This run uses the IHP SG13G2 PDK with a modified .lib file. The gates' delay, capacitance and power values were changed, so the results differ from those of the original IHP SG13G2. The other PDK files (.lef, .gds, wire RC) are unchanged.

[config.mk]
export PLATFORM = ihp-sg13g2
export DESIGN_NAME = seq_array_multiplier
export DESIGN_NICKNAME = d
export VERILOG_FILES = /design/src/rtl/seq_array_multiplier.sv
export SDC_FILE = /design/constraint.sdc
export NUM_CORES = 1
export LEC_CHECK = 0
export BUFFER_PORTS_ARGS = -buffer_cell sg13g2_buf_2
export CORE_MARGIN = 20
export CORE_UTILIZATION = 35
export DETAILED_ROUTE_END_ITERATION = 12
export LIB_FILES = /design/modified/sg13g2_stdcell_typ_1p20V_25C.lib
export REMOVE_ABC_BUFFERS = 1
export SYNTH_ARGS = -nofsm -noshare
export SYNTH_HDL_FRONTEND = slang
export SYNTH_SLANG_ARGS = --single-unit
[constraint.sdc]
create_clock -name clk -period 2.9 [get_ports clk]
set_input_delay 0.29 -clock clk [delete_from_list [all_inputs] [get_ports clk]]
set_output_delay 0.29 -clock clk [all_outputs]
set_load 0.02 [all_outputs]
[src/rtl/seq_array_multiplier.sv]
// Iterative shift-add multiplier, one partial product per clock.
// Ports: clk, rst_n (sync, active low), in_valid/in_ready + a, b,
//   signed_mode; out_valid/out_ready + product; busy.
module seq_array_multiplier #(
    parameter int WIDTH = 8
) (
    input  logic                 clk,
    input  logic                 rst_n,
    input  logic                 in_valid,
    output logic                 in_ready,
    input  logic [WIDTH-1:0]     a,
    input  logic [WIDTH-1:0]     b,
    input  logic                 signed_mode,
    output logic                 out_valid,
    input  logic                 out_ready,
    output logic [2*WIDTH-1:0]   product,
    output logic                 busy
);

    localparam int CW = $clog2(WIDTH);

    typedef enum logic [1:0] {
        IDLE,
        CALC,
        DONE
    } state_t;

    state_t state, state_nxt;

    logic [2*WIDTH-1:0] mcand;
    logic [2*WIDTH-1:0] acc;
    logic [2*WIDTH-1:0] acc_sum;
    logic [WIDTH-1:0]   mplier;
    logic [WIDTH-1:0]   a_mag;
    logic [WIDTH-1:0]   b_mag;
    logic [CW-1:0]      count;
    logic               neg;
    logic               last;

    // -2^(WIDTH-1) negates to itself, which read unsigned is its magnitude.
    assign a_mag = (signed_mode && a[WIDTH-1]) ? -a : a;
    assign b_mag = (signed_mode && b[WIDTH-1]) ? -b : b;

    // mcand is shifted left each step so it is already bit-weight aligned.
    assign acc_sum = acc + (mplier[0] ? mcand : '0);
    assign last    = (count == CW'(WIDTH - 1));

    assign in_ready = rst_n && (state == IDLE);
    assign busy     = (state != IDLE);

    always_ff @(posedge clk) begin
        if (!rst_n) begin
            state <= IDLE;
        end else begin
            state <= state_nxt;
        end
    end

    always_comb begin
        state_nxt = state;
        unique case (state)
            IDLE: if (in_valid) state_nxt = CALC;
            CALC: if (last) state_nxt = DONE;
            DONE: if (out_ready) state_nxt = IDLE;
            default: state_nxt = IDLE;
        endcase
    end

    always_ff @(posedge clk) begin
        if (!rst_n) begin
            mcand     <= '0;
            mplier    <= '0;
            acc       <= '0;
            count     <= '0;
            neg       <= 1'b0;
            product   <= '0;
            out_valid <= 1'b0;
        end else begin
            unique case (state)
                IDLE: begin
                    if (in_valid) begin
                        mcand  <= {{WIDTH{1'b0}}, a_mag};
                        mplier <= b_mag;
                        neg    <= signed_mode & (a[WIDTH-1] ^ b[WIDTH-1]);
                        acc    <= '0;
                        count  <= '0;
                    end
                end
                CALC: begin
                    acc    <= acc_sum;
                    mplier <= mplier >> 1;
                    mcand  <= mcand << 1;
                    count  <= count + CW'(1);
                    if (last) begin
                        // Negating zero gives zero, so no special case.
                        product   <= neg ? -acc_sum : acc_sum;
                        out_valid <= 1'b1;
                    end
                end
                DONE: begin
                    if (out_ready) out_valid <= 1'b0;
                end
                default: ;
            endcase
        end
    end

endmodule

[ihp-sg13g2_excerpts/config.mk]
# Excerpt of ihp-sg13g2/config.mk
# A value set with ?= is a default, which the design's own settings replace.
export DONT_USE_CELLS += \
sg13g2_lgcp_1 \
sg13g2_sighold \
sg13g2_slgcp_1 \
sg13g2_dfrbp_2
export IO_PLACER_V ?= Metal2
export IO_PLACER_H ?= Metal3
export CORE_MARGIN ?= 17.5
export PLACE_DENSITY ?= 0.65
export MIN_ROUTING_LAYER    ?= Metal2
export MAX_ROUTING_LAYER    ?= Metal5
[ihp-sg13g2_excerpts/tech.lef]
# Excerpt of ihp-sg13g2/lef/sg13g2_tech.lef
LAYER Metal2
  TYPE ROUTING ;
  DIRECTION VERTICAL ;
  PITCH 0.48 ;
  WIDTH 0.20 ;
END Metal2
LAYER Metal3
  TYPE ROUTING ;
  DIRECTION HORIZONTAL ;
  PITCH 0.42 ;
  WIDTH 0.20 ;
END Metal3
LAYER Metal4
  TYPE ROUTING ;
  DIRECTION VERTICAL ;
  PITCH 0.48 ;
  WIDTH 0.20 ;
END Metal4
LAYER Metal5
  TYPE ROUTING ;
  DIRECTION HORIZONTAL ;
  PITCH 0.42 ;
  WIDTH 0.20 ;
END Metal5
# Excerpt of ihp-sg13g2/lef/sg13g2_stdcell.lef
SITE CoreSite
  CLASS CORE ;
  SIZE 0.48 BY 3.78 ;
END CoreSite
[ihp-sg13g2_excerpts/setRC.tcl]
# Excerpt of ihp-sg13g2/setRC.tcl
# kohm/um and pF/um, for estimates until the routed wires are extracted.
set_layer_rc -layer Metal2 -resistance 2.53519E-03 -capacitance 1.69121E-04
set_layer_rc -layer Metal3 -resistance 1.54329E-03 -capacitance 1.82832E-04
set_layer_rc -layer Metal4 -resistance 6.31424E-04 -capacitance 1.66454E-04
set_layer_rc -layer Metal5 -resistance 6.84051E-04 -capacitance 8.57431E-05
set_wire_rc -signal -resistance 2.07259E-03 -capacitance 1.73072E-04
set_wire_rc -clock -resistance 2.48603E-03 -capacitance 1.44812E-04
[ihp-sg13g2_excerpts/modified/cells.lib]
/* Modified .lib (not the original IHP SG13G2 values) */
/* Excerpt of the modified library that the flow read. It holds, for a selection of cell families,
   the type with the most total area after synthesis of the first run. Some cells of the worst setup
   path after synthesis of the first run are included. Some of that path's arcs have their delay
   table, with only the index points near the path's slews and loads. Of an arc's conditions, only
   those that set its delay on the path are kept. The other tables are samples, cut to their first
   index points. Other cells, attributes and tables are omitted. */
/* /design/modified/sg13g2_stdcell_typ_1p20V_25C.lib (modified) */
library (sg13g2_stdcell_typ_1p20V_25C) {
  delay_model : table_lookup;
  capacitive_load_unit (1,pf);
  leakage_power_unit : "1pW";
  time_unit : "1ns";
  voltage_unit : "1V";
  nom_voltage : 1.2;
  power_lut_template (POWER_7x7ds1) {
    variable_1 : input_transition_time;
    variable_2 : total_output_net_capacitance;
  }
  lu_table_template (TIMING_DELAY_7x7ds1) {
    variable_1 : input_net_transition;
    variable_2 : total_output_net_capacitance;
  }
  power_lut_template (passive_POWER_7x1ds1) {
    variable_1 : input_transition_time;
  }
  cell (sg13g2_a21oi_1) {
    area : 9.072;
    cell_leakage_power : 91.5816;
    pin (Y) {
      direction : "output";
      function : "!((A1*A2)+B1)";
      internal_power () {
        related_pin : "B1";
        rise_power (POWER_7x7ds1) {
          index_1 ("0.0186, 0.0966, 0.174");
          index_2 ("0.001, 0.0234");
          values ( \
            "0.00209454, 0.00251245", \
            "0.00203902, 0.00228001", \
            "0.00218285, 0.00220851" \
          );
        }
      }
    }
    pin (A1) {
      direction : "input";
      capacitance : 0.00358656;
    }
    pin (A2) {
      direction : "input";
      capacitance : 0.00362889;
    }
    pin (B1) {
      direction : "input";
      capacitance : 0.00342517;
    }
  }
  cell (sg13g2_a221oi_1) {
    area : 14.5152;
    pin (Y) {
      direction : "output";
      function : "!((A1*A2)+(B1*B2)+C1)";
      timing () {
        related_pin : "B2";
        timing_sense : negative_unate;
        timing_type : combinational;
        when : "(A1 * !A2 * B1 * !C1)";
        cell_rise (TIMING_DELAY_7x7ds1) {
          index_1 ("0.0186, 0.0966");
          index_2 ("0.001, 0.0234, 0.039");
          values ( \
            "0.106263, 0.303831, 0.439711", \
            "0.134904, 0.334214, 0.470424" \
          );
        }
      }
    }
    pin (A1) {
      direction : "input";
      capacitance : 0.00353019;
    }
    pin (A2) {
      direction : "input";
      capacitance : 0.00357294;
    }
    pin (B1) {
      direction : "input";
      capacitance : 0.00348019;
    }
    pin (B2) {
      direction : "input";
      capacitance : 0.0035945;
    }
    pin (C1) {
      direction : "input";
      capacitance : 0.00339852;
    }
  }
  cell (sg13g2_and2_1) {
    area : 9.072;
    cell_leakage_power : 112.84;
    pin (X) {
      direction : "output";
      function : "(A*B)";
      timing () {
        related_pin : "A";
        timing_sense : positive_unate;
        timing_type : combinational;
        cell_rise (TIMING_DELAY_7x7ds1) {
          index_1 ("0.0186, 0.0966");
          index_2 ("0.001, 0.0234");
          values ( \
            "0.0603307, 0.122925", \
            "0.0896234, 0.153103" \
          );
        }
      }
    }
    pin (A) {
      direction : "input";
      capacitance : 0.00249171;
    }
    pin (B) {
      direction : "input";
      capacitance : 0.0024854;
    }
  }
  cell (sg13g2_buf_1) {
    area : 7.2576;
    cell_leakage_power : 55.1585;
    pin (X) {
      direction : "output";
      function : "A";
      timing () {
        related_pin : "A";
        timing_sense : positive_unate;
        timing_type : combinational;
        cell_rise (TIMING_DELAY_7x7ds1) {
          index_1 ("0.0186, 0.0966, 0.174");
          index_2 ("0.001, 0.0234");
          values ( \
            "0.0342936, 0.0795673", \
            "0.0572523, 0.102967", \
            "0.0716137, 0.117838" \
          );
        }
      }
    }
    pin (A) {
      direction : "input";
      capacitance : 0.00307821;
    }
  }
  cell (sg13g2_dfrbpq_1) {
    area : 48.9888;
    cell_leakage_power : 255.258;
    pin (Q) {
      direction : "output";
      function : "IQ";
      timing () {
        related_pin : "CLK";
        timing_sense : non_unate;
        timing_type : rising_edge;
        cell_fall (TIMING_DELAY_7x7ds1) {
          index_1 ("0.0186, 0.0966");
          index_2 ("0.001, 0.0234, 0.039");
          values ( \
            "0.185142, 0.250942, 0.292477", \
            "0.230273, 0.296224, 0.337924" \
          );
        }
      }
    }
    pin (CLK) {
      direction : "input";
      capacitance : 0.00329592;
      internal_power () {
        rise_power (passive_POWER_7x1ds1) {
          index_1 ("0.0186, 0.0966, 0.174");
          values ( \
            "0.0115991, 0.0111935, 0.0112212" \
          );
        }
      }
    }
    pin (D) {
      direction : "input";
      capacitance : 0.00168935;
    }
    pin (RESET_B) {
      direction : "input";
      capacitance : 0.00605313;
    }
    ff (IQ,IQN) {
      clear : "RESET_B'";
      clocked_on : "CLK";
      next_state : "D";
    }
  }
  cell (sg13g2_inv_1) {
    area : 5.4432;
    cell_leakage_power : 40.9521;
    pin (Y) {
      direction : "output";
      function : "!(A)";
      timing () {
        related_pin : "A";
        timing_sense : negative_unate;
        timing_type : combinational;
        cell_rise (TIMING_DELAY_7x7ds1) {
          index_1 ("0.0186, 0.0966, 0.174");
          index_2 ("0.001, 0.0234, 0.039");
          values ( \
            "0.0137783, 0.0568809, 0.0858518", \
            "0.0266884, 0.0853439, 0.115469", \
            "0.0331377, 0.10789, 0.141529" \
          );
        }
      }
    }
    pin (A) {
      direction : "input";
      capacitance : 0.00369901;
    }
  }
  cell (sg13g2_mux2_1) {
    area : 18.144;
    cell_leakage_power : 93.6088;
    pin (X) {
      direction : "output";
      function : "(!S*A0)+(S*A1)";
      timing () {
        related_pin : "A0";
        timing_sense : positive_unate;
        timing_type : combinational;
        cell_rise (TIMING_DELAY_7x7ds1) {
          index_1 ("0.0186, 0.0966, 0.174");
          index_2 ("0.001, 0.0234");
          values ( \
            "0.0769849, 0.1458", \
            "0.111591, 0.18073", \
            "0.13514, 0.20515" \
          );
        }
      }
    }
    pin (A0) {
      direction : "input";
      capacitance : 0.00272494;
    }
    pin (A1) {
      direction : "input";
      capacitance : 0.00282692;
    }
    pin (S) {
      direction : "input";
      capacitance : 0.0049493;
    }
  }
  cell (sg13g2_nand2_1) {
    area : 7.2576;
    cell_leakage_power : 58.4968;
    pin (Y) {
      direction : "output";
      function : "!(A*B)";
    }
    pin (A) {
      direction : "input";
      capacitance : 0.0034054;
    }
    pin (B) {
      direction : "input";
      capacitance : 0.00351418;
    }
  }
  cell (sg13g2_nand3_1) {
    area : 9.072;
    pin (Y) {
      direction : "output";
      function : "!(A*B*C)";
      timing () {
        related_pin : "C";
        timing_sense : negative_unate;
        timing_type : combinational;
        cell_fall (TIMING_DELAY_7x7ds1) {
          index_1 ("0.0186, 0.0966");
          index_2 ("0.001, 0.0234");
          values ( \
            "0.0417203, 0.140534", \
            "0.0605118, 0.163347" \
          );
        }
      }
    }
    pin (A) {
      direction : "input";
      capacitance : 0.00339813;
    }
    pin (B) {
      direction : "input";
      capacitance : 0.0035512;
    }
    pin (C) {
      direction : "input";
      capacitance : 0.00351542;
    }
  }
  cell (sg13g2_nor2_1) {
    area : 7.2576;
    cell_leakage_power : 38.1448;
    pin (Y) {
      direction : "output";
      function : "!(A+B)";
      internal_power () {
        related_pin : "B";
        rise_power (POWER_7x7ds1) {
          index_1 ("0.0186, 0.0966");
          index_2 ("0.001, 0.0234");
          values ( \
            "0.00139557, 0.0016566", \
            "0.00134345, 0.00149835" \
          );
        }
      }
    }
    pin (A) {
      direction : "input";
      capacitance : 0.00307109;
    }
    pin (B) {
      direction : "input";
      capacitance : 0.00294825;
    }
  }
  cell (sg13g2_nor4_1) {
    area : 10.8864;
    pin (Y) {
      direction : "output";
      function : "!(A+B+C+D)";
      timing () {
        related_pin : "C";
        timing_sense : negative_unate;
        timing_type : combinational;
        cell_fall (TIMING_DELAY_7x7ds1) {
          index_1 ("0.0186, 0.0966, 0.174");
          index_2 ("0.001, 0.0234");
          values ( \
            "0.0239496, 0.0660637", \
            "0.0485314, 0.104826", \
            "0.0625316, 0.134506" \
          );
        }
      }
    }
    pin (A) {
      direction : "input";
      capacitance : 0.00301662;
    }
    pin (B) {
      direction : "input";
      capacitance : 0.00303303;
    }
    pin (C) {
      direction : "input";
      capacitance : 0.00300205;
    }
    pin (D) {
      direction : "input";
      capacitance : 0.00286092;
    }
  }
  cell (sg13g2_o21ai_1) {
    area : 9.072;
    cell_leakage_power : 75.984;
    pin (Y) {
      direction : "output";
      function : "!((A1+A2)*B1)";
      timing () {
        related_pin : "A2";
        timing_sense : negative_unate;
        timing_type : combinational;
        cell_rise (TIMING_DELAY_7x7ds1) {
          index_1 ("0.0186, 0.0966");
          index_2 ("0.001, 0.0234");
          values ( \
            "0.0666715, 0.246655", \
            "0.100203, 0.287271" \
          );
        }
      }
    }
    pin (A1) {
      direction : "input";
      capacitance : 0.00337155;
    }
    pin (A2) {
      direction : "input";
      capacitance : 0.0033406;
    }
    pin (B1) {
      direction : "input";
      capacitance : 0.00320963;
    }
  }
  cell (sg13g2_or3_1) {
    area : 12.7008;
    cell_leakage_power : 64.6192;
    pin (X) {
      direction : "output";
      function : "(A+B+C)";
      timing () {
        related_pin : "B";
        timing_sense : positive_unate;
        timing_type : combinational;
        cell_fall (TIMING_DELAY_7x7ds1) {
          index_1 ("0.0966, 0.174");
          index_2 ("0.001, 0.0234");
          values ( \
            "0.176587, 0.261626", \
            "0.200201, 0.287027" \
          );
        }
      }
    }
    pin (A) {
      direction : "input";
      capacitance : 0.00298336;
    }
    pin (B) {
      direction : "input";
      capacitance : 0.00290677;
    }
    pin (C) {
      direction : "input";
      capacitance : 0.00276354;
    }
  }
  cell (sg13g2_tiehi) {
    area : 7.2576;
    cell_leakage_power : 23.2264;
    pin (L_HI) {
      direction : "output";
      function : "1";
    }
  }
  cell (sg13g2_xnor2_1) {
    area : 14.5152;
    cell_leakage_power : 107.122;
    pin (Y) {
      direction : "output";
      function : "!(A^B)";
      timing () {
        related_pin : "B";
        timing_sense : positive_unate;
        timing_type : combinational;
        when : "A";
        cell_rise (TIMING_DELAY_7x7ds1) {
          index_1 ("0.0966, 0.174");
          index_2 ("0.001, 0.0234");
          values ( \
            "0.119394, 0.200708", \
            "0.144798, 0.227176" \
          );
        }
      }
    }
    pin (A) {
      direction : "input";
      capacitance : 0.00573423;
    }
    pin (B) {
      direction : "input";
      capacitance : 0.00519008;
    }
  }
}
The following results are with the modified .lib, not the original.
# [Cells and area after synthesis of the first run, for the excerpt's cell types]
[synth_cell_usage] cell="dfrbpq_1" n=63 total_area_um2=3086.3
[synth_cell_usage] cell="nor2_1" n=84 total_area_um2=609.6
[synth_cell_usage] cell="a21oi_1" n=58 total_area_um2=526.2
[synth_cell_usage] cell="xnor2_1" n=34 total_area_um2=493.5
[synth_cell_usage] cell="o21ai_1" n=48 total_area_um2=435.5
[synth_cell_usage] cell="nand2_1" n=53 total_area_um2=384.7
[synth_cell_usage] cell="buf_1" n=43 total_area_um2=312.1
[synth_cell_usage] cell="a221oi_1" n=21 total_area_um2=304.8
[synth_cell_usage] cell="nand3_1" n=24 total_area_um2=217.7
[synth_cell_usage] cell="inv_1" n=34 total_area_um2=185.1
[synth_cell_usage] cell="or3_1" n=12 total_area_um2=152.4
[synth_cell_usage] cell="and2_1" n=15 total_area_um2=136.1
[synth_cell_usage] cell="nor4_1" n=10 total_area_um2=108.9
[synth_cell_usage] cell="mux2_1" n=1 total_area_um2=18.1
[synth_cell_usage] cell="tiehi" n=1 total_area_um2=7.3
[synth_cell_usage] cell="other types (20)" n=152 total_area_um2=1760.5
[synth_cell_usage] cell="total" n=653 total_area_um2=8738.7

# [Slew, load and delay along the worst setup path after synthesis of the first run]
# No wires, ideal clock.
[synth_launch] kind="register to register" launch_clock_arrival_ns=0.0000
[synth_arcs] cell="dfrbpq_1" arc="CLK -> Q" edges="rise -> fall" input_slew_ns=0.0000 output_load_pF=0.0185 arc_delay_ns=0.2257
[synth_arcs] cell="a221oi_1" arc="B2 -> Y" edges="fall -> rise" input_slew_ns=0.0775 output_load_pF=0.0060 arc_delay_ns=0.1720
[synth_arcs] cell="nor4_1" arc="C -> Y" edges="rise -> fall" input_slew_ns=0.1440 output_load_pF=0.0060 arc_delay_ns=0.0719
[synth_arcs] cell="o21ai_1" arc="A2 -> Y" edges="fall -> rise" input_slew_ns=0.0464 output_load_pF=0.0161 arc_delay_ns=0.2018
[synth_arcs] cell="a21oi_2" arc="A1 -> Y" edges="rise -> fall" input_slew_ns=0.2206 output_load_pF=0.0232 arc_delay_ns=0.1550
[synth_arcs] cell="a221oi_1" arc="B1 -> Y" edges="fall -> rise" input_slew_ns=0.1156 output_load_pF=0.0060 arc_delay_ns=0.1708
[synth_arcs] cell="a21o_2" arc="A2 -> X" edges="rise -> rise" input_slew_ns=0.1440 output_load_pF=0.0109 arc_delay_ns=0.1552
[synth_arcs] cell="nand3_1" arc="C -> Y" edges="rise -> fall" input_slew_ns=0.0419 output_load_pF=0.0057 arc_delay_ns=0.0683
[synth_arcs] cell="xnor2_1" arc="A -> Y" edges="fall -> fall" input_slew_ns=0.0543 output_load_pF=0.0120 arc_delay_ns=0.1608
[synth_arcs] cell="or3_1" arc="B -> X" edges="fall -> fall" input_slew_ns=0.1083 output_load_pF=0.0086 arc_delay_ns=0.2089
[synth_arcs] cell="o21ai_1" arc="A2 -> Y" edges="fall -> rise" input_slew_ns=0.0596 output_load_pF=0.0052 arc_delay_ns=0.1189
[synth_arcs] cell="xnor2_1" arc="B -> Y" edges="rise -> rise" input_slew_ns=0.1058 output_load_pF=0.0035 arc_delay_ns=0.1316
[synth_arcs] cell="o21ai_1" arc="A2 -> Y" edges="rise -> fall" input_slew_ns=0.0872 output_load_pF=0.0017 arc_delay_ns=0.0718
[synth_path_end] arrival_ns=1.9126 required_time_ns=2.7504 path_slack_ns=0.8378

The following results are with the modified .lib, not the original.
==> impl_metrics.ini, run 1 <==
[run_status]
status = finished with violations
violations = fanout limit

[route]
vias_per_cell = 5.992
routed_wl_um = 16830
ant_nets = 0
num_vias = 4608
firstDrtPassIters = 4
route.metal3.wl_um = 7772
wl_metal4_um = 345
wl_per_cell_um = 21.88
drcViolationCount = 0
metal2Wirelength_um = 8692
drt_iter0_drc = 183

[critical_path]
crit_required_ns = 2.98
arrival_ns = 2.62
critical_path_class = flop to flop
r2r_slack_ns = 0.35
setup.worst_path.start = mplier[0]$_SDFFE_PN0P_
crit_fanout = 8
rr_startpoint = mplier[0]$_SDFFE_PN0P_
worstSetupEndpointType = flop
critPathLaunchType = flop

[timing]
drv_fanout = 1
slew_headroom_pct = 85.46
worst_clock_skew_ns = 0.006749
rsz0062_at_grt = false
setup_viol = 0
min_period_ns = 2.545
drv_slew = 0
tightestPinTransition_ns = 0.3647
finalSetupTns_ns = 0
hold_violations = 0
max_freq_mhz = 392.9
min_period_over_period_pct = 87.77

[global_routing]
first_global_vias = 4671
grt_usage_pct = 5.951
grt_pass1_wl_um = 27550
grt_overflow_total = 0
grt_max_degree = 17
grt_antenna_before_repair = 0

[clock_tree]
cts_tree = done
cts-hold-fix-buffers = 0
cts.clk_slew.worst_paths_ns = 0.02
post_cts_resized = 0
clkSinkCount = 63
clockBufferDepth = 2
clk_latency_ns = 0.23
cts_setup_buffers = 0
cts_root_buffer = buf_8
numCtsBuffers = 17
htree_num_levels = 4

[floorplanning]
core_area_um2 = 24400
ios = 40
nWellTaps = 0
num_rows = 41
die_w_um = 198.0
start_util_pct = 35.82
die_h_um = 198.0
die-area_um2 = 39210

[placement]
post-dp-hpwl_um = 13200
portBuffers = 39
gp_congestion = 0.5006

[min_path]
hold_start = b[7]
min_path_type = primary input to flop

[yosys]
yosysUniqueCellTypes = 35
seq_area_frac_synth_pct = 35.32
synth.avg_cell_area_um2 = 13.38
ys_ff_latch = 63
synthCells = 653
syn_area_um2 = 8740
synthFlopType = dfrbpq_1
yosysWarningCount = 1

[finish]
drive_gt1_share_pct = 8.583
syn_to_final_growth_pct = 16.96
nets = 791
mostFrequentLayoutCells = nor2_1, dfrbpq_1, tiehi, a21oi_1, nand2_1
final_common_cell = nor2_1
finalCoreUtilization_pct = 41.89
fillers = 1596
diodes = 0

[power]
leakagePower_uw = 0.3895
powerDensity_nw_per_um2 = 244.3
peakVddDrop_uv = 9023

[run]
cap_violations = 0
==> kinds of logic (layout without fill, tap and decap cells) <==
logic type	Yosys count	after routing	synth area share, %
AOI/OAI and AO/OA	177	177	21.14
xor gates and xnor gates	46	46	7.641
buffers and inverters	87	141	7.184
DFF	63	63	35.32
muxes	1	1	0.2076
other	1	63	0.08305
and+or+nand+nor	278	278	28.42
==> synthesized netlist by cell type, types with 2 or more instances <==
cell type / count / area, µm²
nor2b_1: 9 / 81.65
a21o_2: 2 / 29.03
a21oi_2: 2 / 29.03
buf_4: 2 / 29.03
nand3_1: 24 / 217.7
nand3b_1: 5 / 63.50
nor4_1: 10 / 108.9
and2_1: 15 / 136.1
a221oi_1: 21 / 304.8
or4_1: 4 / 58.06
and3_1: 10 / 127.0
nor3_1: 20 / 181.4
and4_1: 3 / 43.55
nand2b_1: 9 / 81.65
buf_2: 6 / 54.43
nand4_1: 7 / 76.20
a21oi_1: 58 / 526.2
nand2_1: 53 / 384.7
nor2_1: 84 / 609.6
buf_1: 43 / 312.1
nor4_2: 3 / 65.32
inv_1: 34 / 185.1
a21o_1: 13 / 165.1
buf_8: 2 / 47.17
xor2_1: 12 / 174.2
a22oi_1: 33 / 358.0
xnor2_1: 34 / 493.5
or3_1: 12 / 152.4
o21ai_1: 48 / 435.5
or2_1: 8 / 72.58
dfrbpq_1: 63 / 3086
==> final cells by class <==
class	count	area [µm²]	share of cell area [%]
Tie cell	63	457.2	4.473
Sequential cell	63	3086	30.19
Clock buffer	18	758.4	7.419
Inverter	34	185.1	1.810
Multi-Input combinational cell	502	5019	49.09
Timing Repair Buffer	89	716.7	7.011
==> per-layer routing <==
layer / track usage [%] / part of all wire, % / vias up
Metal3: 10.06 / 46 / 58
Metal2: 14.19 / 52 / 2043
Metal1: - / - / 2504
Metal4: 0 / 2.1 / 3
Metal5: 0 / 0.095 / -
==> critical path: stages, from the launching register on <==
cell	delay, ns
dfrbpq_1	0.28
buf_1	0.14
buf_1	0.13
o21ai_1	0.08
a221oi_1	0.30
o21ai_1	0.18
a22oi_1	0.16
buf_1	0.14
a21o_2	0.15
nand3_1	0.07
xnor2_1	0.19
or3_1	0.22
o21ai_1	0.13
xnor2_1	0.14
o21ai_1	0.08
==> path summary, 6_finish.rpt <==
kind / endpoint / cells past startpoint
hold / removal: mplier[7]$_SDFFE_PN0P_ / 3
hold reg to reg: product[6]$_SDFFE_PN0P_ / 2
setup reg to reg: product[14]$_SDFFE_PN0P_ / 14
setup / recovery: product[14]$_SDFFE_PN0P_ / 14
==> sequential cells by signal (all words and copies together), names as in the netlist <==
signal / cells
mplier: 8
out_valid: 1
count: 3
mcand: 16
acc: 16
product: 16
state: 2
neg: 1
==> power breakdown <==
group / switching, µW / total [µW] / internal (µW)
clock: 387 / 1020 / 638
sequential: 19.0 / 1290 / 1270
combinational: 128 / 183 / 55.1
total: 534 / 2500 / 1960
==> metrics by stage <==
stage / total power, µW / cells / area, µm² / setup WS, ns / hold WS, ns
2_1_floorplan: 1412 / 662 / 8747 / 0.1418 / 0.3056
5_1_grt: 2584 / 769 / 10220 / 0.1340 / 0.2307
6_report: 2498 / 769 / 10220 / 0.3547 / 0.2442
3_5_place_dp: 1479 / 751 / 9464 / 0.3944 / 0.3242
3_3_place_gp: 1477 / 751 / 9464 / 0.4394 / 0.3193
4_1_cts: 2519 / 769 / 10220 / 0.3840 / 0.2292
Note: power is estimated with default switching activity, not from simulation.
==> run 2, diff against run 1 <==
--- a/config.mk
+++ b/config.mk
@@ -6,6 +6,7 @@
 export NUM_CORES = 1
 export LEC_CHECK = 0
 export BUFFER_PORTS_ARGS = -buffer_cell sg13g2_buf_2
+export CORE_ASPECT_RATIO = 0.75
 export CORE_MARGIN = 20
 export CORE_UTILIZATION = 35
 export DETAILED_ROUTE_END_ITERATION = 12
The following results are with the modified .lib, not the original.
==> impl_metrics.ini, run 2 (synthesis results as in run 1) <==
[route]
num_vias = 4723
drt_iter0_drc = 222
wl_metal4_um = 412
routed_wl_um = 17860
drcViolationCount = 0
metal2Wirelength_um = 8778
vias_per_cell = 6.094
wl_per_cell_um = 23.05
route.metal3.wl_um = 8591
ant_nets = 0
firstDrtPassIters = 4

[critical_path]
cp_slowest_stage_delay_ns = 0.27
slowest_stage = dfrbpq_1
worstPathCellList = buf_1 -> a22oi_1 -> nor4_1 -> o21ai_1 -> a21oi_2 -> a22oi_1 -> buf_1 -> and3_2 -> o21ai_1 -> nand3b_1 -> or3_1 -> o21ai_1 -> xnor2_1 -> o21ai_1
r2r_slack_ns = 0.35
crit_fanout = 8
path_buf_inv = 2
cp_top_family = compound AO/OA/AOI/OAI gates
crit_path_frequent_cell = o21ai_1
r2r-end = product[14]$_SDFFE_PN0P_
arrival_ns = 2.63
rr_startpoint = mcand[0]$_SDFFE_PN0P_
crit_required_ns = 2.98
worstSetupEndpointType = flop
worstRegToRegCells = 14
critical_path_class = flop to flop
critPathLaunchType = flop

[timing]
min_period_ns = 2.552
rsz0062_at_grt = false
tightestPinTransition_ns = 0.3706
drv_slew = 0
finalSetupTns_ns = 0
drv_fanout = 1
worst_clock_skew_ns = 0.01269
min_period_over_period_pct = 87.99
max_freq_mhz = 391.9
slew_headroom_pct = 85.22
hold_violations = 0
setup_viol = 0

[floorplanning]
nWellTaps = 0
start_util_pct = 36.31
num_rows = 35
ios = 40
die-area_um2 = 39340
core_area_um2 = 24070
die_h_um = 176.9
die_w_um = 222.5

[clock_tree]
cts.clk_slew.worst_paths_ns = 0.02
cts_setup_buffers = 0
cts_root_buffer = buf_8
post_cts_resized = 0
cts-hold-fix-buffers = 0
htree_num_levels = 4
clk_latency_ns = 0.23
clkSinkCount = 63
clockBufferDepth = 2
cts_tree = done
numCtsBuffers = 17

[placement]
portBuffers = 39
gp_congestion = 0.4857
post-dp-hpwl_um = 13900

[finish]
syn_to_final_growth_pct = 17.48
largest_registers = acc (16), mcand (16), product (16)
diodes = 0
seq_area_um2 = 3086
multi_input_area_um2 = 5019
mostFrequentLayoutCells = nor2_1, dfrbpq_1, tiehi, a21oi_1, buf_1
drive_gt1_share_pct = 8.645
nets = 797
fillers = 1540
final_common_cell = nor2_1

[global_routing]
grt_usage_pct = 6.372
grt_pass1_wl_um = 29570
grt_max_degree = 17
grt_antenna_before_repair = 0
first_global_vias = 4904
grt_overflow_total = 0

[run_status]
status = finished with violations
violations = fanout limit

[min_path]
min_path_type = primary input to flop
hold_start = b[7]
holdPathEnd = mplier[7]$_SDFFE_PN0P_
hold-path-cell-count = 3

[run]
cap_violations = 0

[power]
peakVddDrop_uv = 11940
powerDensity_nw_per_um2 = 243.1
leakagePower_uw = 0.3831
total_power_uw = 2496
[run 2: cell types whose count changed in the layout (fill, tap and decap cells not counted), sizes merged]
cell  before  now
buf      107  113
[run 2: through the flow]
stage / utilization (%) / setup WS (ns) / instance area [µm²] / cells / hold WS (ns)
finish: 42.66 / 0.3482 / 10270 / 775 / 0.2482
global route: 42.66 / 0.1197 / 10270 / 775 / 0.2467
CTS: 42.59 / 0.2749 / 10250 / 773 / 0.2283
detailed placement: 39.44 / 0.2884 / 9493 / 755 / 0.3243
global placement: 39.44 / 0.3920 / 9493 / 755 / 0.3176
floorplan: - / 0.1418 / 8747 / 662 / 0.3056
[run 2: worst max-delay path by stage]
stage,start,cells after the start,end
2_1_floorplan,mplier[0]$_SDFFE_PN0P_,12,product[14]$_SDFFE_PN0P_
3_3_place_gp,mcand[0]$_SDFFE_PN0P_,13,product[14]$_SDFFE_PN0P_
3_5_place_dp,mplier[0]$_SDFFE_PN0P_,13,product[14]$_SDFFE_PN0P_
4_1_cts,mcand[0]$_SDFFE_PN0P_,13,product[14]$_SDFFE_PN0P_
5_1_grt,mcand[0]$_SDFFE_PN0P_,14,product[14]$_SDFFE_PN0P_
6_report,mcand[0]$_SDFFE_PN0P_,14,product[14]$_SDFFE_PN0P_
[run 2: power by group]
part	switching, µW	internal [µW]
combinational	131	55.4
sequential	19.8	1270
clock	382	637
total	533	1960
[run 2: per-layer routing]
layer | vias up | global-route usage [%] | share of wire (%)
Metal1 | 2511 | - | -
Metal2 | 2118 | 14.51 | 49
Metal3 | 89 | 11.27 | 48
Metal4 | 5 | 0 | 2.3
Metal5 | - | 0 | 0.44
[run 2: worst reg2reg max path: cells and delay by family, from the launching register on]
family          cells  stage delay, ns
compound gates      7            1.06
buf+inv             2            0.26
xor+xnor            1            0.14
flops               1            0.27
simple gates        4            0.67
[run 2: final cells by class]
| class | instances | share of cell area, % |
|---|---|---|
| clock buffers | 18 | 7.386 |
| inverters | 34 | 1.802 |
| multi-input cells | 502 | 48.88 |
| flip-flops and latches | 63 | 30.06 |
| tie cells | 63 | 4.453 |
| repair buffers | 95 | 7.422 |
==> run 3, diff against run 2 <==
--- a/config.mk
+++ b/config.mk
@@ -5,6 +5,7 @@
 export SDC_FILE = /design/constraint.sdc
 export NUM_CORES = 1
 export LEC_CHECK = 0
+export ABC_AREA = 1
 export BUFFER_PORTS_ARGS = -buffer_cell sg13g2_buf_2
 export CORE_ASPECT_RATIO = 0.75
 export CORE_MARGIN = 20
The following results are with the modified .lib, not the original.
==> impl_metrics.ini, run 3 <==
[clock_tree]
numCtsBuffers = 17
post_cts_resized = 0
cts-hold-fix-buffers = 0
cts.clk_slew.worst_paths_ns = 0.02
clkSinkCount = 63
clockBufferDepth = 2
clk_latency_ns = 0.23
htree_num_levels = 4
cts_setup_buffers = 0
cts_root_buffer = buf_8
cts_tree = done

[placement]
post-dp-hpwl_um = 11420
gp_congestion = 0.4960
portBuffers = 39

[finish]
drive_gt1_share_pct = 11.76
final_common_cell = nand2_1
largest_registers = acc (16), mcand (16), product (16)
syn_to_final_growth_pct = 21.23
nets = 745
mostFrequentLayoutCells = nand2_1, inv_1, o21ai_1, dfrbpq_1, tiehi
diodes = 0

[yosys]
ys_ff_latch = 63
synthFlopType = dfrbpq_1
yosysWarningCount = 1
synth.top_cell.area_share_pct = 41.13
yosysUniqueCellTypes = 28
synth_top_area_cell = dfrbpq_1
syn_area_um2 = 7504
synthTopCellsByCount = nand2_1, inv_1, o21ai_1
seq_area_frac_synth_pct = 41.13
synth_most_common_cell = nand2_1
synth.area.top_cells = dfrbpq_1, nand2_1, o21ai_1
synthCells = 596
synth.avg_cell_area_um2 = 12.59

[route]
ant_nets = 0
firstDrtPassIters = 4
drcViolationCount = 0
drt_iter0_drc = 173
num_vias = 3851
routed_wl_um = 14340
wl_per_cell_um = 19.83
vias_per_cell = 5.326

[timing]
min_period_ns = 1.939
slew_headroom_pct = 86.28
drv_slew = 0
setup_viol = 0
rsz0062_at_grt = false
finalSetupTns_ns = 0
min_period_over_period_pct = 66.87
max_freq_mhz = 515.6
hold_violations = 0
worst_clock_skew_ns = 0.006432
worst_hold_slack_ns = 0.2177
drv_fanout = 1
tightestPinTransition_ns = 0.3440

[floorplanning]
die_h_um = 166.8
core_area_um2 = 20380
ios = 40
num_rows = 32
die_w_um = 209.1
start_util_pct = 36.82
die-area_um2 = 34880
nWellTaps = 0

[global_routing]
grt_usage_pct = 5.762
grt_max_degree = 17
grt_overflow_total = 0
first_global_vias = 3938
grt_pass1_wl_um = 23630
grt_antenna_before_repair = 0

[critical_path]
arrival_ns = 2.03
critical_path_class = flop to flop
crit_required_ns = 2.99
worstSetupEndpointType = flop
critPathLaunchType = flop
crit_fanout = 8

[run_status]
violations = fanout limit
status = finished with violations

[run]
cap_violations = 0

[power]
leakagePower_uw = 0.3179
peakVddDrop_uv = 11000
powerDensity_nw_per_um2 = 276.7

[min_path]
min_path_type = primary input to flop
-- run 3: changes by cell type in the layout (fill, tap and decap cells not counted), moves of 23 or more --
cell,change
inv_1,+76
nand2_1,+67
nor2_1,-51
a21oi_1,-30
o21ai_1,+27
a22oi_1,-24
buf_1,-23
-- run 3: cell families after synthesis --
logic type,count (synthesis),synth area share (%)
and+or+nand+nor,245,26.84
buffers and inverters,135,10.76
AOI/OAI and AO/OA,126,16.15
DFF,63,41.13
xor gates and xnor gates,26,5.029
other,1,0.09672
-- run 3: metrics by stage --
| step | power [µW] | util, % | area [µm²] | worst slack (ns) | instances |
|---|---|---|---|---|---|
| floorplan | 1433 | - | 7753 | 0.2303 | 634 |
| global placement | 1500 | 40.92 | 8339 | 1.099 | 705 |
| detailed placement | 1505 | 40.92 | 8339 | 1.043 | 705 |
| global route | 2604 | 44.64 | 9097 | 0.8273 | 723 |
| CTS | 2535 | 44.64 | 9097 | 1.020 | 723 |
| finish | 2517 | 44.64 | 9097 | 0.9606 | 723 |
-- run 3: critical path, cell delays in order (launching register included) --
cell and delay (ns):
dfrbpq_1 0.34, nand3_1 0.16, nand2_1 0.09, xnor2_1 0.17, nand2b_1 0.12, nor2_2 0.08, nand2_2 0.06, nor2_2 0.07
nand2_2 0.05, nor2_2 0.06, nand2_2 0.05, nor2_2 0.06, nand2_2 0.06, nor2b_2 0.06, nand2_2 0.05, nor2_2 0.07
nand2_2 0.05, nand2_2 0.03, nand2_2 0.04, nand2_1 0.03, nand2_1 0.03, nor2b_1 0.06, nor2b_2 0.03
-- run 3: final cells by class --
class / instances / area (µm²)
Clock buffer: 18 / 758.4
Fill cell: 1287 / 11280
Inverter: 111 / 606.0
Multi-Input combinational cell: 397 / 3603
Sequential cell: 63 / 3086
Tie cell: 63 / 457.2
Timing Repair Buffer: 71 / 586.1
-- run 3: path summary, 6_finish.rpt --
check	startpoint	end	slack (ns)	depth (start not counted)
setup / recovery	mplier[0]$_SDFFE_PN0P_	product[15]$_SDFFE_PN0P_	0.96	22
hold / removal	out_ready	out_valid$_SDFFE_PN0P_	0.22	2
setup reg to reg	mplier[0]$_SDFFE_PN0P_	product[15]$_SDFFE_PN0P_	0.96	22
hold reg to reg	product[0]$_SDFFE_PN0P_	product[0]$_SDFFE_PN0P_	0.34	2
-- run 3: power breakdown --
group          internal (µW)  switching (µW)
Sequential              1280            15.7
Combinational           56.1             153
Clock                    637             379
Total                   1970             547
-- run 3: layer usage --
layer	up-vias	part of all wire, %	wire length [µm]	track usage, %
Metal5	-	0	0	0
Metal4	0	1.9	275	0
Metal1	2105	-	-	-
Metal3	63	47	6671	9.820
Metal2	1683	52	7392	13.64
